This design was run with modified .lib files in place of the original ASAP7 PDK's. Gate delays, capacitances and power were changed (see the excerpt below), so these are not the results of the original ASAP7. The PDK's .lef, .gds and wire RC files are unchanged.

===== src/rtl/if_mem_fetch.sv =====
// if_mem_fetch: byte-serial instruction fetch front end with a one-word tagged buffer.
// Defining IF_ICACHE_EN adds a direct-mapped, one-word-per-line instruction cache.
module if_mem_fetch #(
   parameter int ICACHE_LINES = 64
) (
   input  logic        clk,
   input  logic        rst_n,
   input  logic        rdy,
   input  logic        flush,
   input  logic        ram_request,
   input  logic [31:0] pc_i,
   output logic        ram_done,
   output logic [31:0] inst_o,
   output logic        mem_req,
   input  logic        mem_gnt,
   output logic [31:0] mem_a,
   input  logic [7:0]  mem_din
);
   typedef enum logic [2:0] {IDLE, A1, A2, A3, LAST} state_t;

   state_t      state_q, state_d;
   logic        buf_valid_q, buf_valid_d;
   logic [29:0] buf_tag_q, buf_tag_d;
   logic [31:0] buf_inst_q, buf_inst_d;
   logic [29:0] fpc_q, fpc_d;
   logic [7:0]  b0_q, b0_d, b1_q, b1_d, b2_q, b2_d;
   logic        mem_req_q;
   logic [31:0] mem_a_q;
   logic        hit, miss, abort, cache_hit, cache_we;
   logic [31:0] cache_word, fill_word;
   logic        unused_pc;

   generate
      if ((ICACHE_LINES < 2) || ((ICACHE_LINES & (ICACHE_LINES - 1)) != 0)) begin : g_bad_lines
         $error("ICACHE_LINES must be a power of two, at least 2");
      end
   endgenerate

   assign unused_pc = ^pc_i[1:0];
   assign hit       = ram_request && buf_valid_q && (buf_tag_q == pc_i[31:2]);
   assign miss      = ram_request && !hit && !flush;
   assign abort     = (state_q != IDLE) && (pc_i[31:2] != fpc_q);
   assign ram_done  = hit;
   assign inst_o    = hit ? buf_inst_q : 32'h0;
   assign fill_word = {mem_din, b2_q, b1_q, b0_q};

`ifdef IF_ICACHE_EN
   localparam int IDX_W = $clog2(ICACHE_LINES);
   localparam int TAG_W = 30 - IDX_W;

   logic [ICACHE_LINES-1:0] cvalid_q;
   logic [TAG_W-1:0]        ctag_q  [ICACHE_LINES];
   logic [31:0]             cdata_q [ICACHE_LINES];
   logic [IDX_W-1:0]        rd_idx, wr_idx;

   assign rd_idx     = pc_i[IDX_W+1:2];
   assign wr_idx     = fpc_q[IDX_W-1:0];
   assign cache_hit  = cvalid_q[rd_idx] && (ctag_q[rd_idx] == pc_i[31:IDX_W+2]);
   assign cache_word = cdata_q[rd_idx];

   always_ff @(posedge clk or negedge rst_n) begin
      if (!rst_n)               cvalid_q         <= '0;
      else if (rdy && cache_we) cvalid_q[wr_idx] <= 1'b1;
   end

   always_ff @(posedge clk) begin
      if (rdy && cache_we) begin
         ctag_q[wr_idx]  <= fpc_q[29:IDX_W];
         cdata_q[wr_idx] <= fill_word;
      end
   end
`else
   logic unused_cache;
   assign cache_hit    = 1'b0;
   assign cache_word   = 32'h0;
   assign unused_cache = cache_we;
`endif

   always_comb begin
      state_d     = state_q;
      buf_valid_d = buf_valid_q;
      buf_tag_d   = buf_tag_q;
      buf_inst_d  = buf_inst_q;
      fpc_d       = fpc_q;
      b0_d        = b0_q;
      b1_d        = b1_q;
      b2_d        = b2_q;
      cache_we    = 1'b0;
      mem_req     = 1'b0;
      mem_a       = mem_a_q;
      case (state_q)
         IDLE: begin
            if (!rdy) begin
               mem_req = mem_req_q;
            end else if (miss && cache_hit) begin
               buf_valid_d = 1'b1;
               buf_tag_d   = pc_i[31:2];
               buf_inst_d  = cache_word;
            end else if (miss) begin
               mem_req = 1'b1;
               if (mem_gnt) begin
                  mem_a   = {pc_i[31:2], 2'b00};
                  fpc_d   = pc_i[31:2];
                  state_d = A1;
               end
            end
         end
         A1: begin
            mem_req = 1'b1;
            mem_a   = {fpc_q, 2'd1};
            b0_d    = mem_din;
            state_d = A2;
         end
         A2: begin
            mem_req = 1'b1;
            mem_a   = {fpc_q, 2'd2};
            b1_d    = mem_din;
            state_d = A3;
         end
         A3: begin
            mem_req = 1'b1;
            mem_a   = {fpc_q, 2'd3};
            b2_d    = mem_din;
            state_d = LAST;
         end
         LAST: begin
            state_d = IDLE;
            if (!abort && !flush) begin
               buf_valid_d = 1'b1;
               buf_tag_d   = fpc_q;
               buf_inst_d  = fill_word;
               cache_we    = 1'b1;
            end
         end
         default: state_d = IDLE;
      endcase
      // A moved PC abandons the fetch; a redirect also drops the buffered word
      if (abort) state_d = IDLE;
      if (flush) begin
         state_d     = IDLE;
         buf_valid_d = 1'b0;
      end
      if (!rst_n) begin
         mem_req = 1'b0;
         mem_a   = 32'h0;
      end
   end

   always_ff @(posedge clk or negedge rst_n) begin
      if (!rst_n) begin
         state_q     <= IDLE;
         buf_valid_q <= 1'b0;
         mem_req_q   <= 1'b0;
         mem_a_q     <= 32'h0;
      end else if (rdy) begin
         state_q     <= state_d;
         buf_valid_q <= buf_valid_d;
         mem_req_q   <= mem_req;
         mem_a_q     <= mem_a;
      end
   end

   always_ff @(posedge clk) begin
      if (rdy) begin
         buf_tag_q  <= buf_tag_d;
         buf_inst_q <= buf_inst_d;
         fpc_q      <= fpc_d;
         b0_q       <= b0_d;
         b1_q       <= b1_d;
         b2_q       <= b2_d;
      end
   end
endmodule

===== config.mk =====
export PLATFORM = asap7
export DESIGN_NAME = if_mem_fetch
export DESIGN_NICKNAME = d
export VERILOG_FILES = /design/src/rtl/if_mem_fetch.sv
export SDC_FILE = /design/constraint.sdc
export NUM_CORES = 1
export LEC_CHECK = 0
export BC_NLDM_LIB_FILES = /design/modified/asap7sc7p5t_AO_RVT_FF_nldm_211120.lib /design/modified/asap7sc7p5t_INVBUF_RVT_FF_nldm_220122.lib /design/modified/asap7sc7p5t_OA_RVT_FF_nldm_211120.lib /design/modified/asap7sc7p5t_SIMPLE_RVT_FF_nldm_211120.lib /design/modified/asap7sc7p5t_SEQ_RVT_FF_nldm_220123.lib
export BUFFER_PORTS_ARGS = -buffer_cell BUFx2_ASAP7_75t_R
export CAP_MARGIN = 15
export CORE_MARGIN = 2.5
export CORE_UTILIZATION = 35
export CORNER = BC
export CTS_CLUSTER_SIZE = 10
export DETAILED_ROUTE_END_ITERATION = 10
export GPL_TIMING_DRIVEN = 0
export PLACE_DENSITY = 0.54
export SLEW_MARGIN = 0
export SYNTH_ARGS = -nofsm -noshare
export SYNTH_HDL_FRONTEND = slang
export SYNTH_SLANG_ARGS = --single-unit

===== constraint.sdc =====
# times in ps, capacitances in fF
create_clock -name clk -period 210 [get_ports clk]
set_input_delay 42 -clock clk [delete_from_list [all_inputs] [get_ports clk]]
set_output_delay 42 -clock clk [all_outputs]
set_load 0.5 [all_outputs]

===== asap7_excerpts/config.mk =====
# Excerpt of asap7/config.mk
# A value set with ?= is a default, which the design's own settings replace.
export DONT_USE_CELLS          = *x1p*_ASAP7* *xp*_ASAP7*
export DONT_USE_CELLS          += SDF* ICG*
export IO_PLACER_H             ?= M4
export IO_PLACER_V             ?= M5
export MIN_ROUTING_LAYER       ?= M2
export MIN_CLK_ROUTING_LAYER   ?= M4
export MAX_ROUTING_LAYER       ?= M7

===== asap7_excerpts/tech.lef =====
# Excerpt of asap7/lef/asap7_tech_1x_201209.lef
LAYER M1
  TYPE ROUTING ;
  DIRECTION VERTICAL ;
  PITCH 0.036 ;
  WIDTH 0.018 ;
END M1
LAYER M2
  TYPE ROUTING ;
  DIRECTION HORIZONTAL ;
  WIDTH 0.018 ;
  PITCH 0.045 0.036 ;
END M2
LAYER M3
  TYPE ROUTING ;
  DIRECTION VERTICAL ;
  PITCH 0.036 ;
  WIDTH 0.018 ;
END M3
LAYER M4
  TYPE ROUTING ;
  DIRECTION HORIZONTAL ;
  PITCH 0.048 ;
  WIDTH 0.024 ;
END M4
LAYER M5
  TYPE ROUTING ;
  DIRECTION VERTICAL ;
  PITCH 0.048 ;
  WIDTH 0.024 ;
END M5
LAYER M6
  TYPE ROUTING ;
  DIRECTION HORIZONTAL ;
  PITCH 0.064 ;
  WIDTH 0.032 ;
END M6
LAYER M7
  TYPE ROUTING ;
  DIRECTION VERTICAL ;
  PITCH 0.064 ;
  WIDTH 0.032 ;
  TYPE ROUTING ;
  DIRECTION VERTICAL ;
END M7
# Excerpt of asap7/lef/asap7sc7p5t_28_R_1x_220121a.lef
SITE asap7sc7p5t
  CLASS CORE ;
  SIZE 0.054 BY 0.270 ;
END asap7sc7p5t

===== asap7_excerpts/setRC.tcl =====
# Excerpt of asap7/setRC.tcl
# Resistance in kohm and capacitance in fF, per um of wire. Final timing uses extracted values instead.
set_layer_rc -layer M2 -resistance 4.62311E-02 -capacitance 1.84542E-01
set_layer_rc -layer M3 -resistance 3.63251E-02 -capacitance 1.53955E-01
set_layer_rc -layer M4 -resistance 2.03083E-02 -capacitance 1.89434E-01
set_layer_rc -layer M5 -resistance 1.93005E-02 -capacitance 1.71593E-01
set_layer_rc -layer M6 -resistance 1.18619E-02 -capacitance 1.76146E-01
set_layer_rc -layer M7 -resistance 1.25311E-02 -capacitance 1.47030E-01
set_wire_rc -signal -resistance 3.23151E-02 -capacitance 1.73323E-01
set_wire_rc -clock -resistance 5.13971E-02 -capacitance 1.44549E-01

===== asap7_excerpts/modified/cells.lib =====
/* modified .lib: these are not the original PDK's values */
/* Excerpt of the modified library that the flow read. Cells: for some kinds of gate, the type with
   the most instances after synthesis. Some cells of the worst setup path after synthesis are
   included. Delay tables are given for some arcs of that path, cut to the rows and columns near its
   slews and loads. Of an arc's conditions, only those that set its delay on the path are kept.
   Further tables are examples, with their first few index points only. Units and nominal
   conditions, the same in each file, are given once. Other cells, attributes and tables are
   omitted. */
/* /design/modified/asap7sc7p5t_AO_RVT_FF_nldm_211120.lib (modified) */
library (asap7sc7p5t_AO_RVT_FF_nldm_211120) {
  delay_model : table_lookup;
  capacitive_load_unit (1,ff);
  leakage_power_unit : "1pW";
  time_unit : "1ps";
  voltage_unit : "1V";
  nom_voltage : 0.77;
  lu_table_template (delay_template_7x7_x1) {
    variable_1 : input_net_transition;
    variable_2 : total_output_net_capacitance;
  }
  cell (AO21x1_ASAP7_75t_R) {
    area : 0.08748;
    leakage_power () {
      value : 53.3098;
    }
    pin (Y) {
      direction : output;
      function : "(A1 * A2) + (B)";
      max_capacitance : 46.08;
      timing () {
        related_pin : "B";
        timing_sense : positive_unate;
        timing_type : combinational;
        when : "(!A1 * A2)";
        cell_fall (delay_template_7x7_x1) {
          index_1 ("5, 10");
          index_2 ("0.72, 1.44, 2.88");
          values ( \
            "10.3403, 11.8465, 14.4633", \
            "11.1095, 12.6169, 15.226" \
          );
        }
      }
    }
    pin (A1) {
      direction : input;
      capacitance : 0.508407;
      rise_capacitance : 0.508407;
      fall_capacitance : 0.50151;
    }
    pin (A2) {
      direction : input;
      capacitance : 0.520022;
      rise_capacitance : 0.520022;
      fall_capacitance : 0.519881;
    }
    pin (B) {
      direction : input;
      capacitance : 0.52026;
      rise_capacitance : 0.513991;
      fall_capacitance : 0.52026;
    }
  }
}
/* /design/modified/asap7sc7p5t_INVBUF_RVT_FF_nldm_220122.lib (modified) */
library (asap7sc7p5t_INVBUF_RVT_FF_nldm_211120) {
  lu_table_template (delay_template_7x7_x1) {
    variable_1 : input_net_transition;
    variable_2 : total_output_net_capacitance;
  }
  cell (BUFx2_ASAP7_75t_R) {
    area : 0.0729;
    leakage_power () {
      value : 56.5361;
    }
    pin (Y) {
      direction : output;
      function : "A";
      max_capacitance : 92.16;
    }
    pin (A) {
      direction : input;
      capacitance : 0.571272;
      rise_capacitance : 0.571272;
      fall_capacitance : 0.570939;
    }
  }
  cell (BUFx6f_ASAP7_75t_R) {
    area : 0.1458;
    pin (Y) {
      direction : output;
      function : "A";
      max_capacitance : 184.32;
      timing () {
        related_pin : "A";
        timing_sense : positive_unate;
        timing_type : combinational;
        cell_fall (delay_template_7x7_x1) {
          index_1 ("5, 10, 20");
          index_2 ("2.88, 5.76, 11.52");
          values ( \
            "6.06429, 6.91236, 8.33752", \
            "6.94985, 7.79173, 9.2274", \
            "8.54911, 9.40404, 10.8134" \
          );
        }
      }
    }
    pin (A) {
      direction : input;
      capacitance : 1.31983;
      rise_capacitance : 1.31983;
      fall_capacitance : 1.31632;
    }
  }
  cell (INVx1_ASAP7_75t_R) {
    area : 0.04374;
    leakage_power () {
      value : 16.6343;
    }
    pin (Y) {
      direction : output;
      function : "!A";
      max_capacitance : 46.08;
      timing () {
        related_pin : "A";
        timing_sense : negative_unate;
        timing_type : combinational;
        cell_rise (delay_template_7x7_x1) {
          index_1 ("5, 10");
          index_2 ("0.72, 1.44, 2.88");
          values ( \
            "2.83143, 3.90805, 6.01623", \
            "3.63719, 4.82483, 6.92351" \
          );
        }
      }
    }
    pin (A) {
      direction : input;
      capacitance : 0.663205;
      rise_capacitance : 0.663168;
      fall_capacitance : 0.663205;
    }
  }
}
/* /design/modified/asap7sc7p5t_OA_RVT_FF_nldm_211120.lib (modified) */
library (asap7sc7p5t_OA_RVT_FF_nldm_211120) {
  lu_table_template (delay_template_7x7_x1) {
    variable_1 : input_net_transition;
    variable_2 : total_output_net_capacitance;
  }
  power_lut_template (power_template_7x7_x1) {
    variable_1 : input_transition_time;
    variable_2 : total_output_net_capacitance;
  }
  cell (OA211x2_ASAP7_75t_R) {
    area : 0.11664;
    pin (Y) {
      direction : output;
      function : "(A1 * B * C) + (A2 * B * C)";
      max_capacitance : 92.16;
      timing () {
        related_pin : "A2";
        timing_sense : positive_unate;
        timing_type : combinational;
        cell_fall (delay_template_7x7_x1) {
          index_1 ("5, 10");
          index_2 ("1.44, 2.88, 5.76");
          values ( \
            "18.2548, 20.5485, 24.2759", \
            "19.3171, 21.6018, 25.3341" \
          );
        }
      }
    }
    pin (A1) {
      direction : input;
      capacitance : 0.438344;
      rise_capacitance : 0.434678;
      fall_capacitance : 0.438344;
    }
    pin (A2) {
      direction : input;
      capacitance : 0.462039;
      rise_capacitance : 0.461754;
      fall_capacitance : 0.462039;
    }
    pin (B) {
      direction : input;
      capacitance : 0.353984;
      rise_capacitance : 0.353984;
      fall_capacitance : 0.348536;
    }
    pin (C) {
      direction : input;
      capacitance : 0.362281;
      rise_capacitance : 0.362281;
      fall_capacitance : 0.355705;
    }
  }
  cell (OA21x2_ASAP7_75t_R) {
    area : 0.10206;
    leakage_power () {
      value : 98.2662;
    }
    pin (Y) {
      direction : output;
      function : "(A1 * B) + (A2 * B)";
      max_capacitance : 92.16;
      internal_power () {
        related_pin : "B";
        when : "(!A1 * A2)";
        rise_power (power_template_7x7_x1) {
          index_1 ("5, 10");
          index_2 ("1.44, 2.88, 5.76");
          values ( \
            "0.17688, 0.185066, 0.194187", \
            "0.172074, 0.179716, 0.189322" \
          );
        }
      }
    }
    pin (A1) {
      direction : input;
      capacitance : 0.500869;
      rise_capacitance : 0.494197;
      fall_capacitance : 0.500869;
    }
    pin (A2) {
      direction : input;
      capacitance : 0.525277;
      rise_capacitance : 0.525277;
      fall_capacitance : 0.525221;
    }
    pin (B) {
      direction : input;
      capacitance : 0.51542;
      rise_capacitance : 0.51542;
      fall_capacitance : 0.509694;
    }
  }
}
/* /design/modified/asap7sc7p5t_SIMPLE_RVT_FF_nldm_211120.lib (modified) */
library (asap7sc7p5t_SIMPLE_RVT_FF_nldm_250407) {
  lu_table_template (delay_template_7x7) {
    variable_1 : input_net_transition;
    variable_2 : total_output_net_capacitance;
  }
  power_lut_template (power_template_7x7) {
    variable_1 : input_transition_time;
    variable_2 : total_output_net_capacitance;
  }
  cell (AND2x2_ASAP7_75t_R) {
    area : 0.08748;
    cell_leakage_power : 60.3171;
    leakage_power () {
      value : 60.3171;
    }
    pin (Y) {
      direction : output;
      function : "(A * B)";
      max_capacitance : 92.16;
    }
    pin (A) {
      direction : input;
      capacitance : 0.537251;
      rise_capacitance : 0.537251;
      fall_capacitance : 0.526524;
    }
    pin (B) {
      direction : input;
      capacitance : 0.54816;
      rise_capacitance : 0.547332;
      fall_capacitance : 0.54816;
    }
  }
  cell (AND3x1_ASAP7_75t_R) {
    area : 0.08748;
    pin (Y) {
      direction : output;
      function : "(A * B * C)";
      max_capacitance : 46.08;
      timing () {
        related_pin : "B";
        timing_sense : positive_unate;
        timing_type : combinational;
        cell_fall (delay_template_7x7) {
          index_1 ("5, 10, 20");
          index_2 ("0.72, 1.44");
          values ( \
            "9.54395, 11.2365", \
            "10.9953, 12.6918", \
            "13.3444, 15.0831" \
          );
        }
      }
    }
    pin (A) {
      direction : input;
      capacitance : 0.620656;
      rise_capacitance : 0.619801;
      fall_capacitance : 0.620656;
    }
    pin (B) {
      direction : input;
      capacitance : 0.581825;
      rise_capacitance : 0.581825;
      fall_capacitance : 0.571212;
    }
    pin (C) {
      direction : input;
      capacitance : 0.613146;
      rise_capacitance : 0.613146;
      fall_capacitance : 0.601804;
    }
  }
  cell (NAND2x1_ASAP7_75t_R) {
    area : 0.08748;
    cell_leakage_power : 74.4833;
    leakage_power () {
      value : 74.4833;
    }
    pin (Y) {
      direction : output;
      function : "(!A) + (!B)";
      max_capacitance : 46.08;
      timing () {
        related_pin : "A";
        timing_sense : negative_unate;
        timing_type : combinational;
        cell_rise (delay_template_7x7) {
          index_1 ("5, 10");
          index_2 ("0.72, 1.44, 2.88");
          values ( \
            "6.97945, 8.78148, 12.2844", \
            "8.45458, 10.2674, 13.7941" \
          );
        }
      }
    }
    pin (A) {
      direction : input;
      capacitance : 0.992662;
      rise_capacitance : 0.992662;
      fall_capacitance : 0.961685;
    }
    pin (B) {
      direction : input;
      capacitance : 0.994106;
      rise_capacitance : 0.992625;
      fall_capacitance : 0.994106;
    }
  }
  cell (NOR2x1_ASAP7_75t_R) {
    area : 0.08748;
    cell_leakage_power : 28.4412;
    leakage_power () {
      value : 28.4412;
    }
    pin (Y) {
      direction : output;
      function : "(!A * !B)";
      max_capacitance : 46.08;
      timing () {
        related_pin : "A";
        timing_sense : negative_unate;
        timing_type : combinational;
        cell_rise (delay_template_7x7) {
          index_1 ("5, 10, 20");
          index_2 ("0.72, 1.44");
          values ( \
            "4.59917, 5.87965", \
            "5.42528, 6.74663", \
            "6.48957, 8.06499" \
          );
        }
      }
      internal_power () {
        related_pin : "B";
        rise_power (power_template_7x7) {
          index_1 ("5, 10");
          index_2 ("0.72, 1.44");
          values ( \
            "0.349666, 0.357747", \
            "0.340682, 0.347383" \
          );
        }
      }
    }
    pin (A) {
      direction : input;
      capacitance : 0.871552;
      rise_capacitance : 0.8422;
      fall_capacitance : 0.871552;
    }
    pin (B) {
      direction : input;
      capacitance : 0.883352;
      rise_capacitance : 0.883352;
      fall_capacitance : 0.881784;
    }
  }
  cell (OR3x1_ASAP7_75t_R) {
    area : 0.08748;
    pin (Y) {
      direction : output;
      function : "(A) + (B) + (C)";
      max_capacitance : 46.08;
      timing () {
        related_pin : "B";
        timing_sense : positive_unate;
        timing_type : combinational;
        cell_fall (delay_template_7x7) {
          index_1 ("5, 10");
          index_2 ("1.44, 2.88");
          values ( \
            "12.4154, 14.8426", \
            "13.0146, 15.4388" \
          );
        }
      }
    }
    pin (A) {
      direction : input;
      capacitance : 0.581789;
      rise_capacitance : 0.581789;
      fall_capacitance : 0.580696;
    }
    pin (B) {
      direction : input;
      capacitance : 0.545736;
      rise_capacitance : 0.535299;
      fall_capacitance : 0.545736;
    }
    pin (C) {
      direction : input;
      capacitance : 0.575179;
      rise_capacitance : 0.563515;
      fall_capacitance : 0.575179;
    }
  }
  cell (OR4x1_ASAP7_75t_R) {
    area : 0.10206;
    cell_leakage_power : 45.7544;
    leakage_power () {
      value : 45.7544;
    }
    pin (Y) {
      direction : output;
      function : "(A) + (B) + (C) + (D)";
      max_capacitance : 46.08;
    }
    pin (A) {
      direction : input;
      capacitance : 0.584668;
      rise_capacitance : 0.584668;
      fall_capacitance : 0.583288;
    }
    pin (B) {
      direction : input;
      capacitance : 0.546144;
      rise_capacitance : 0.535908;
      fall_capacitance : 0.546144;
    }
    pin (C) {
      direction : input;
      capacitance : 0.544977;
      rise_capacitance : 0.533703;
      fall_capacitance : 0.544977;
    }
    pin (D) {
      direction : input;
      capacitance : 0.561094;
      rise_capacitance : 0.548836;
      fall_capacitance : 0.561094;
    }
  }
  cell (TIEHIx1_ASAP7_75t_R) {
    area : 0.04374;
    cell_leakage_power : 0.67458;
    leakage_power () {
      value : 0.67458;
    }
    pin (H) {
      direction : output;
      function : "1";
    }
  }
  cell (XNOR2x2_ASAP7_75t_R) {
    area : 0.16038;
    cell_leakage_power : 112.686;
    leakage_power () {
      value : 112.686;
    }
    pin (Y) {
      direction : output;
      function : "(A * B) + (!A * !B)";
      max_capacitance : 92.16;
      timing () {
        related_pin : "B";
        timing_sense : negative_unate;
        timing_type : combinational;
        when : "!A";
        cell_fall (delay_template_7x7) {
          index_1 ("5, 10");
          index_2 ("1.44, 2.88");
          values ( \
            "23.332, 25.797", \
            "24.4721, 26.9322" \
          );
        }
      }
    }
    pin (A) {
      direction : input;
      capacitance : 0.833325;
      rise_capacitance : 0.828389;
      fall_capacitance : 0.833325;
    }
    pin (B) {
      direction : input;
      capacitance : 0.781042;
      rise_capacitance : 0.781042;
      fall_capacitance : 0.707027;
    }
  }
}
/* /design/modified/asap7sc7p5t_SEQ_RVT_FF_nldm_220123.lib (modified) */
library (asap7sc7p5t_SEQ_RVT_FF_nldm_220123) {
  lu_table_template (delay_template_7x7) {
    variable_1 : input_net_transition;
    variable_2 : total_output_net_capacitance;
  }
  power_lut_template (passive_power_template_7x1) {
    variable_1 : input_transition_time;
  }
  cell (DFFHQNx1_ASAP7_75t_R) {
    area : 0.2916;
    leakage_power () {
      value : 134.121;
    }
    pin (QN) {
      direction : output;
      function : "IQN";
      max_capacitance : 46.08;
      timing () {
        related_pin : "CLK";
        timing_sense : non_unate;
        timing_type : rising_edge;
        cell_rise (delay_template_7x7) {
          index_1 ("5, 10");
          index_2 ("0.72, 1.44, 2.88");
          values ( \
            "24.6411, 27.0729, 31.049", \
            "25.7893, 28.1921, 32.1727" \
          );
        }
      }
    }
    pin (CLK) {
      direction : input;
      capacitance : 0.412388;
      rise_capacitance : 0.408785;
      fall_capacitance : 0.412388;
      internal_power () {
        when : "(!D * !QN)";
        fall_power (passive_power_template_7x1) {
          index_1 ("5, 10");
          values ( \
            "0.416065, 0.412706" \
          );
        }
      }
    }
    pin (D) {
      direction : input;
      capacitance : 0.490866;
      rise_capacitance : 0.490866;
      fall_capacitance : 0.489212;
    }
    ff (IQN,IQNN) {
      clocked_on : "CLK";
      next_state : "!D";
    }
  }
}

Results with the modified .lib:
* Word level (Yosys, flattened, before mapping) *
Index checks and enable logic that the tools add are counted.

storage, ports and cells
  output and inout bits = 66
  word-level logic and storage cells = 57
  input bits = 46
  flip-flop bits (word level) = 153

operators by class
  reduce and logical (&&, ||, !) cells = 21
  eq/ne operators = 8
  mux-type cells = 18

operators with widths
  cell                                                             number
  32-bit 2-to-1 mux                                                5
  32-bit one-hot mux with 4 select lines                           1
  30-bit == test                                                   1
  30-bit != test                                                   1
  3-bit 2-to-1 mux                                                 4
  3-bit one-hot mux with 4 select lines                            1
  3-bit AND reduction                                              3
  4-bit != test, second input constant                             2
  3-bit by 2-bit == test with 1-bit output, second input constant  2
  1-bit logical AND                                                6
  1-bit 2-to-1 mux                                                 6
  2-bit AND reduction                                              3
  4-bit AND reduction                                              1
  2-bit nonzero test                                               2
  3-bit by 1-bit == test with 1-bit output, second input constant  1
  3-bit == test, second input constant                             1
  1-bit logical NOT                                                3
  3-bit logical NOT                                                1
  3-bit nonzero test                                               1
  3-bit OR reduction                                               1
  1-bit one-hot mux with 2 select lines                            1

* Logic depth before layout (Yosys ltp) *
  depth in word-level cells = 9
  mapped depth = 10
  depth with buffers taken out = 8

* Least setup slack after synthesis *
No wires, ideal clock.

  path type = input to output
  from = in pc_i[15]
  to = out mem_a[30]
  path buffers = 3
  stages = 10
  required time = 168.0 ps
  arrival = 161.7 ps
  setup slack = 6.3 ps
  path through = XNOR2x2 > OR4x1 > OR4x1 > OR3x1 > BUFx6f > BUFx6f > AND3x1 > AO21x1 > OA211x2 > BUFx2

between the ends
  word-level cells in the longest chain between the ends = 9

ends and longest elaborated chain
  what                                    line  RTL
  start: declaration                      11    input logic [31:0] pc_i,
  30-bit == test                          40    assign hit = ram_request && buf_valid_q && (buf_tag_q == pc_i[31:2]);
  1-bit logical AND                       40
  1-bit logical NOT                       41    assign miss = ram_request && !hit && !flush;
  1-bit logical AND (2 in series)         41
  32-bit 2-to-1 mux                       99    end else if (miss) begin
  32-bit 2-to-1 mux                       93    if (!rdy) begin
  32-bit one-hot mux with 4 select lines  91    case (state_q)
  32-bit 2-to-1 mux                       143   if (!rst_n) begin
  end: declaration                        16    output logic [31:0] mem_a,

No other way between the ends.

* Final worst setup path *
  from = reg buf_tag_q[20]
  to = out mem_a[5]

between the ends
  word-level cells in the longest chain between the ends = 9

ends and longest elaborated chain
  what                                    line  RTL
  start: declaration                      23    logic [29:0] buf_tag_q, buf_tag_d;
  start signal: assignment                165   buf_tag_q <= buf_tag_d;
  30-bit == test                          40
  1-bit logical AND                       40
  1-bit logical NOT                       41
  1-bit logical AND (2 in series)         41
  32-bit 2-to-1 mux                       99
  32-bit 2-to-1 mux                       93
  32-bit one-hot mux with 4 select lines  91
  32-bit 2-to-1 mux                       143

No other way between the ends.

* Use of the excerpt's cells after synthesis *
cells by type
  cell type         number  total area (sq um)
  DFFHQNx1          116     33.826
  OA21x2            107     10.920
  BUFx2             77      5.613
  NOR2x1            75      6.561
  INVx1             74      3.237
  AO21x1            54      4.724
  AND2x2            52      4.549
  NAND2x1           50      4.374
  XNOR2x2           25      4.010
  OR4x1             23      2.347
  AND3x1            16      1.400
  OA211x2           10      1.166
  BUFx6f            3       0.437
  OR3x1             3       0.262
  TIEHIx1           1       0.044
  other types (16)  220     37.150
  total             906     120.620

* Worst setup path after synthesis, arc by arc *
No wires, ideal clock.

launch
  path type = input to output
  arrival at the input port = 42.0 ps

arc by arc
  cell type  arc      edges         slew at the input (ps)  output load (fF)  cell delay (ps)  arrival at the output (ps)
  XNOR2x2    B to Y   rise to fall  0.0                     0.54              20.7             62.7
  OR4x1      C to Y   fall to fall  6.1                     0.55              14.0             76.6
  OR4x1      B to Y   fall to fall  5.1                     0.55              13.1             89.8
  OR3x1      B to Y   fall to fall  5.1                     2.55              14.3             104.1
  BUFx6f     A to Y   fall to fall  9.9                     8.53              8.5              112.5
  BUFx6f     A to Y   fall to fall  5.5                     6.33              7.1              119.7
  AND3x1     B to Y   fall to fall  4.6                     0.52              8.9              128.6
  AO21x1     B to Y   fall to fall  4.6                     0.46              9.7              138.4
  OA211x2    A2 to Y  fall to fall  4.1                     0.57              16.7             155.1
  BUFx2      A to Y   fall to fall  7.4                     0.50              6.6              161.7

end of the path
  arrival = 161.7 ps
  required time = 168.0 ps
  setup slack = 6.3 ps

Results with the modified .lib:
==> impl_metrics.tcl <==
set metrics [dict create \
    status "finished with violations" \
    violations "negative setup slack" \
    max_slew_margin_pct 74.4 \
    design.core.area_um2 340 \
    setup_ws_ps -31.1 \
    clk_latency_ps 33 \
    synth_comb_area_leader "compound AO/OA/AOI/OAI gates" \
    final_nets 1133 \
    avgSynthCellArea_um2 0.133 \
    final-seq-area_um2 47.9 \
    vias_per_cell 7.48 \
    cp.required_ps 168 \
    grt_start_max_net_pins 43 \
    cp-start-kind "flop" \
    vdd_drop_max_v 0.00569 \
    portBuffers 109 \
    postLayoutCellArea_um2 145 \
    drtPass1Iterations 4 \
    top_usage_layer "M2" \
    cp_cell_sequence "XNOR2x2 -> OR4x1 -> OR4x1 -> OR3x1 -> BUFx6f -> BUFx6f -> BUFx6f -> AND4x1 -> AO221x1 -> OA21x2 -> BUFx3" \
    multi_input_area_um2 62.6 \
    globalRoutem3Util_pct 14.1 \
    grt_pass1_vias 8199 \
    ant_nets 0 \
    critPathMostFrequentCell "BUFx6f" \
    ys_seq_elements 153 \
    setup_viol 65 \
    dr_wl_m4_um 282 \
    path_delay_family "simple AND/OR/NAND/NOR gates" \
    crit_type "flop to primary output" \
    arrival_ps 199 \
    worst_pin_slew_ps 82.0 \
    yosys.cell_types.count 31 \
    fp.dieH_um 23.6 \
    m2_usage_pct 17.8 \
    synthAdderAreaFrac_pct 0 \
    p_per_area_nw_per_um2 16900 \
    maxCapViolations 0 \
    final_common_cell "BUFx2" \
    use_m4_pct 2.32 \
    power.leakage_uw 0.0731 \
    yosys.area_share.simple_pct 20.1 \
    tns_ps -1601 \
    cts_hold_buf 0 \
    hold_viol_final 0 \
    dieArea_um2 555 \
    place_hpwl_mm 2.60 \
    antenna_cells 0 \
    path_max_fanout 5 \
    cts_tree "built" \
    fin_crit_ps 241 \
    synth_area_um2 121 \
    min_period_over_period_pct 115 \
    cts.sinks 153 \
    h-tree-depth 4 \
    cp_num_buf_inv 4 \
    routedLengthm2_mm 1.50 \
    ctsRootBufferMaster "BUFx4" \
    clkSlewWorstSetupHoldPaths_ps 8 \
    cts_buffer_depth 2 \
    slew_viol_final 0 \
    yosys_warnings 1 \
    die_w_um 23.6 \
    cts_buffers 17 \
    grt_pass1_wl_mm 5.11 \
    final_cell_mix "BUFx2 (123), DFFHQNx1 (116), OA21x2 (107)" \
    power_uw 2440 \
    io_pins 112 \
    fmax_mhz 4150 \
    rows 68 \
    syn2layout_area_growth_pct 19.8 \
    critical_path.endpoint_type "primary output" \
    drtIter0Drc 217 \
    track_usage_pct 7.53 \
    synth_compound_gate_area_share_pct 25.3 \
    rsz0062_at_grt "yes" \
    post_drt_wl_per_cell_um 2.88 \
    start_util_pct 35.5 \
    drive_above_1_share_pct 43.4 \
    seq_area_frac_synth_pct 39.7 \
    place.gp.congestion 0.559 \
    fin_worst_skew_ps 3.79 \
    routed_wirelength_mm 3.56 \
    wl_m3_mm 1.62 \
    netlist_instances 906 \
    worstHoldPathType "input port to flop" \
    dpl_cell_area_um2 134 \
    num-fill-cells 1806 \
    synthXorXnorAreaFrac_pct 5.64 \
    vias 9248 \
    drcViolationCount 0 \
    slowest_stage "DFFHQNx1" \
    dp_slack_ps -23.6 \
    slowest_delay_ps 28 \
    grt_overflow 0 \
]
[registers in the layout, indices dropped and copies added, names as in the netlist]
register	flops
buf_tag_q	30
buf_valid_q	1
b0_q	8
b2_q	8
b1_q	8
buf_inst_q	32
mem_a_q	32
mem_req_q	1
state_q	3
fpc_q	30
[final timing paths]
kind	endpoint	slack (ps)	cells after the start	from
setup / recovery	mem_a[5]	-31	11	buf_tag_q[20]$_DFFE_PP_
hold / removal	buf_valid_q$_DFFE_PN0P_	15	2	flush
setup reg to reg	buf_tag_q[5]$_DFFE_PP_	25	9	fpc_q[5]$_DFFE_PP_
hold reg to reg	buf_inst_q[20]$_DFFE_PP_	22	1	b2_q[4]$_DFFE_PP_
max in group asynchronous	mem_a_q[30]$_DFFE_PN0P_	169	1	rst_n
min in group asynchronous	mem_a_q[24]$_DFFE_PN0P_	17	1	rst_n
[cell type report]
type,instances,area share (%)
clock inverters,13,0.737
repair buffers,138,8.87
flip-flops and latches,153,33.1
clock buffers,19,2.43
well taps,136,2.74
tie cells,37,1.12
inverters,74,2.24
plain buffers,90,5.45
multi-input cells,576,43.3
[worst reg2reg max path, stage delays in order, from the launching register on]
cell and delay, ps:
DFFHQNx1 31, XNOR2x1 20, OR4x1 15, OR5x1 21, OR4x1 18, OR5x1 20, BUFx2 11, BUFx3 13
NAND2x1 14, OA21x2 13
[synth_stat cells]
cell | number | share of area (%)
INVx1 | 74 | 2.7
DFFHQNx1 | 116 | 28
XNOR2x1 | 16 | 2.3
OAI21x1 | 1 | 0.097
NAND2x2 | 1 | 0.12
OR2x2 | 3 | 0.22
AOI22x1 | 9 | 1.1
AND4x1 | 24 | 2.0
BUFx6f | 3 | 0.36
AND2x2 | 52 | 3.8
OR4x1 | 23 | 1.9
OA21x2 | 107 | 9.1
BUFx2 | 77 | 4.7
DFFASRHQNx1 | 37 | 12
NAND2x1 | 50 | 3.6
NAND3x1 | 8 | 1.1
AO221x1 | 31 | 3.7
XNOR2x2 | 25 | 3.3
NOR2x1 | 75 | 5.4
AND3x1 | 16 | 1.2
OR5x1 | 5 | 0.48
BUFx3 | 22 | 1.6
TIEHIx1 | 1 | 0.036
AO32x1 | 22 | 2.1
OA31x2 | 1 | 0.18
OR3x1 | 3 | 0.22
AO21x1 | 54 | 3.9
OA211x2 | 10 | 0.97
OAI22x1 | 7 | 0.85
AOI21x1 | 28 | 2.7
AO22x1 | 5 | 0.54
[kinds of logic after synthesis]
family / Yosys count
buf+inv: 176
compound gates: 275
xor+xnor: 41
other cells: 1
flops: 153
simple gates: 260
[per-layer routing]
| metal | share of wire, % | vias up |
|---|---|---|
| M1 | - | 3405 |
| M2 | 42 | 5222 |
| M3 | 46 | 502 |
| M4 | 7.9 | 117 |
| M5 | 4.5 | 2 |
| M6 | 0 | 0 |
| M7 | 0 | - |
[stage by stage]
step           instances  utilization, %  hold slack, ps
6_report            1236            42.5            15.0
3_3_place_gp        1187            39.4            24.6
2_1_floorplan        942               -            24.2
5_1_grt             1236            42.5            12.4
3_5_place_dp        1187            39.4            24.8
4_1_cts             1226            41.4            10.2
[power by group]
| group | total, µW | switching [µW] | leakage [µW] | internal [µW] |
|---|---|---|---|---|
| Clock | 849 | 423 | 0.00253 | 426 |
| Sequential | 881 | 134 | 0.0175 | 747 |
| Combinational | 712 | 334 | 0.0531 | 378 |
[timing repair]
item,in CTS,in global routing
cloned,3,1
endpoints found under the setup margin,63,65
resized for setup,54,67
setup buffers,14,12
pin swaps,35,21
No activity file was read; power rests on OpenSTA's default activity.
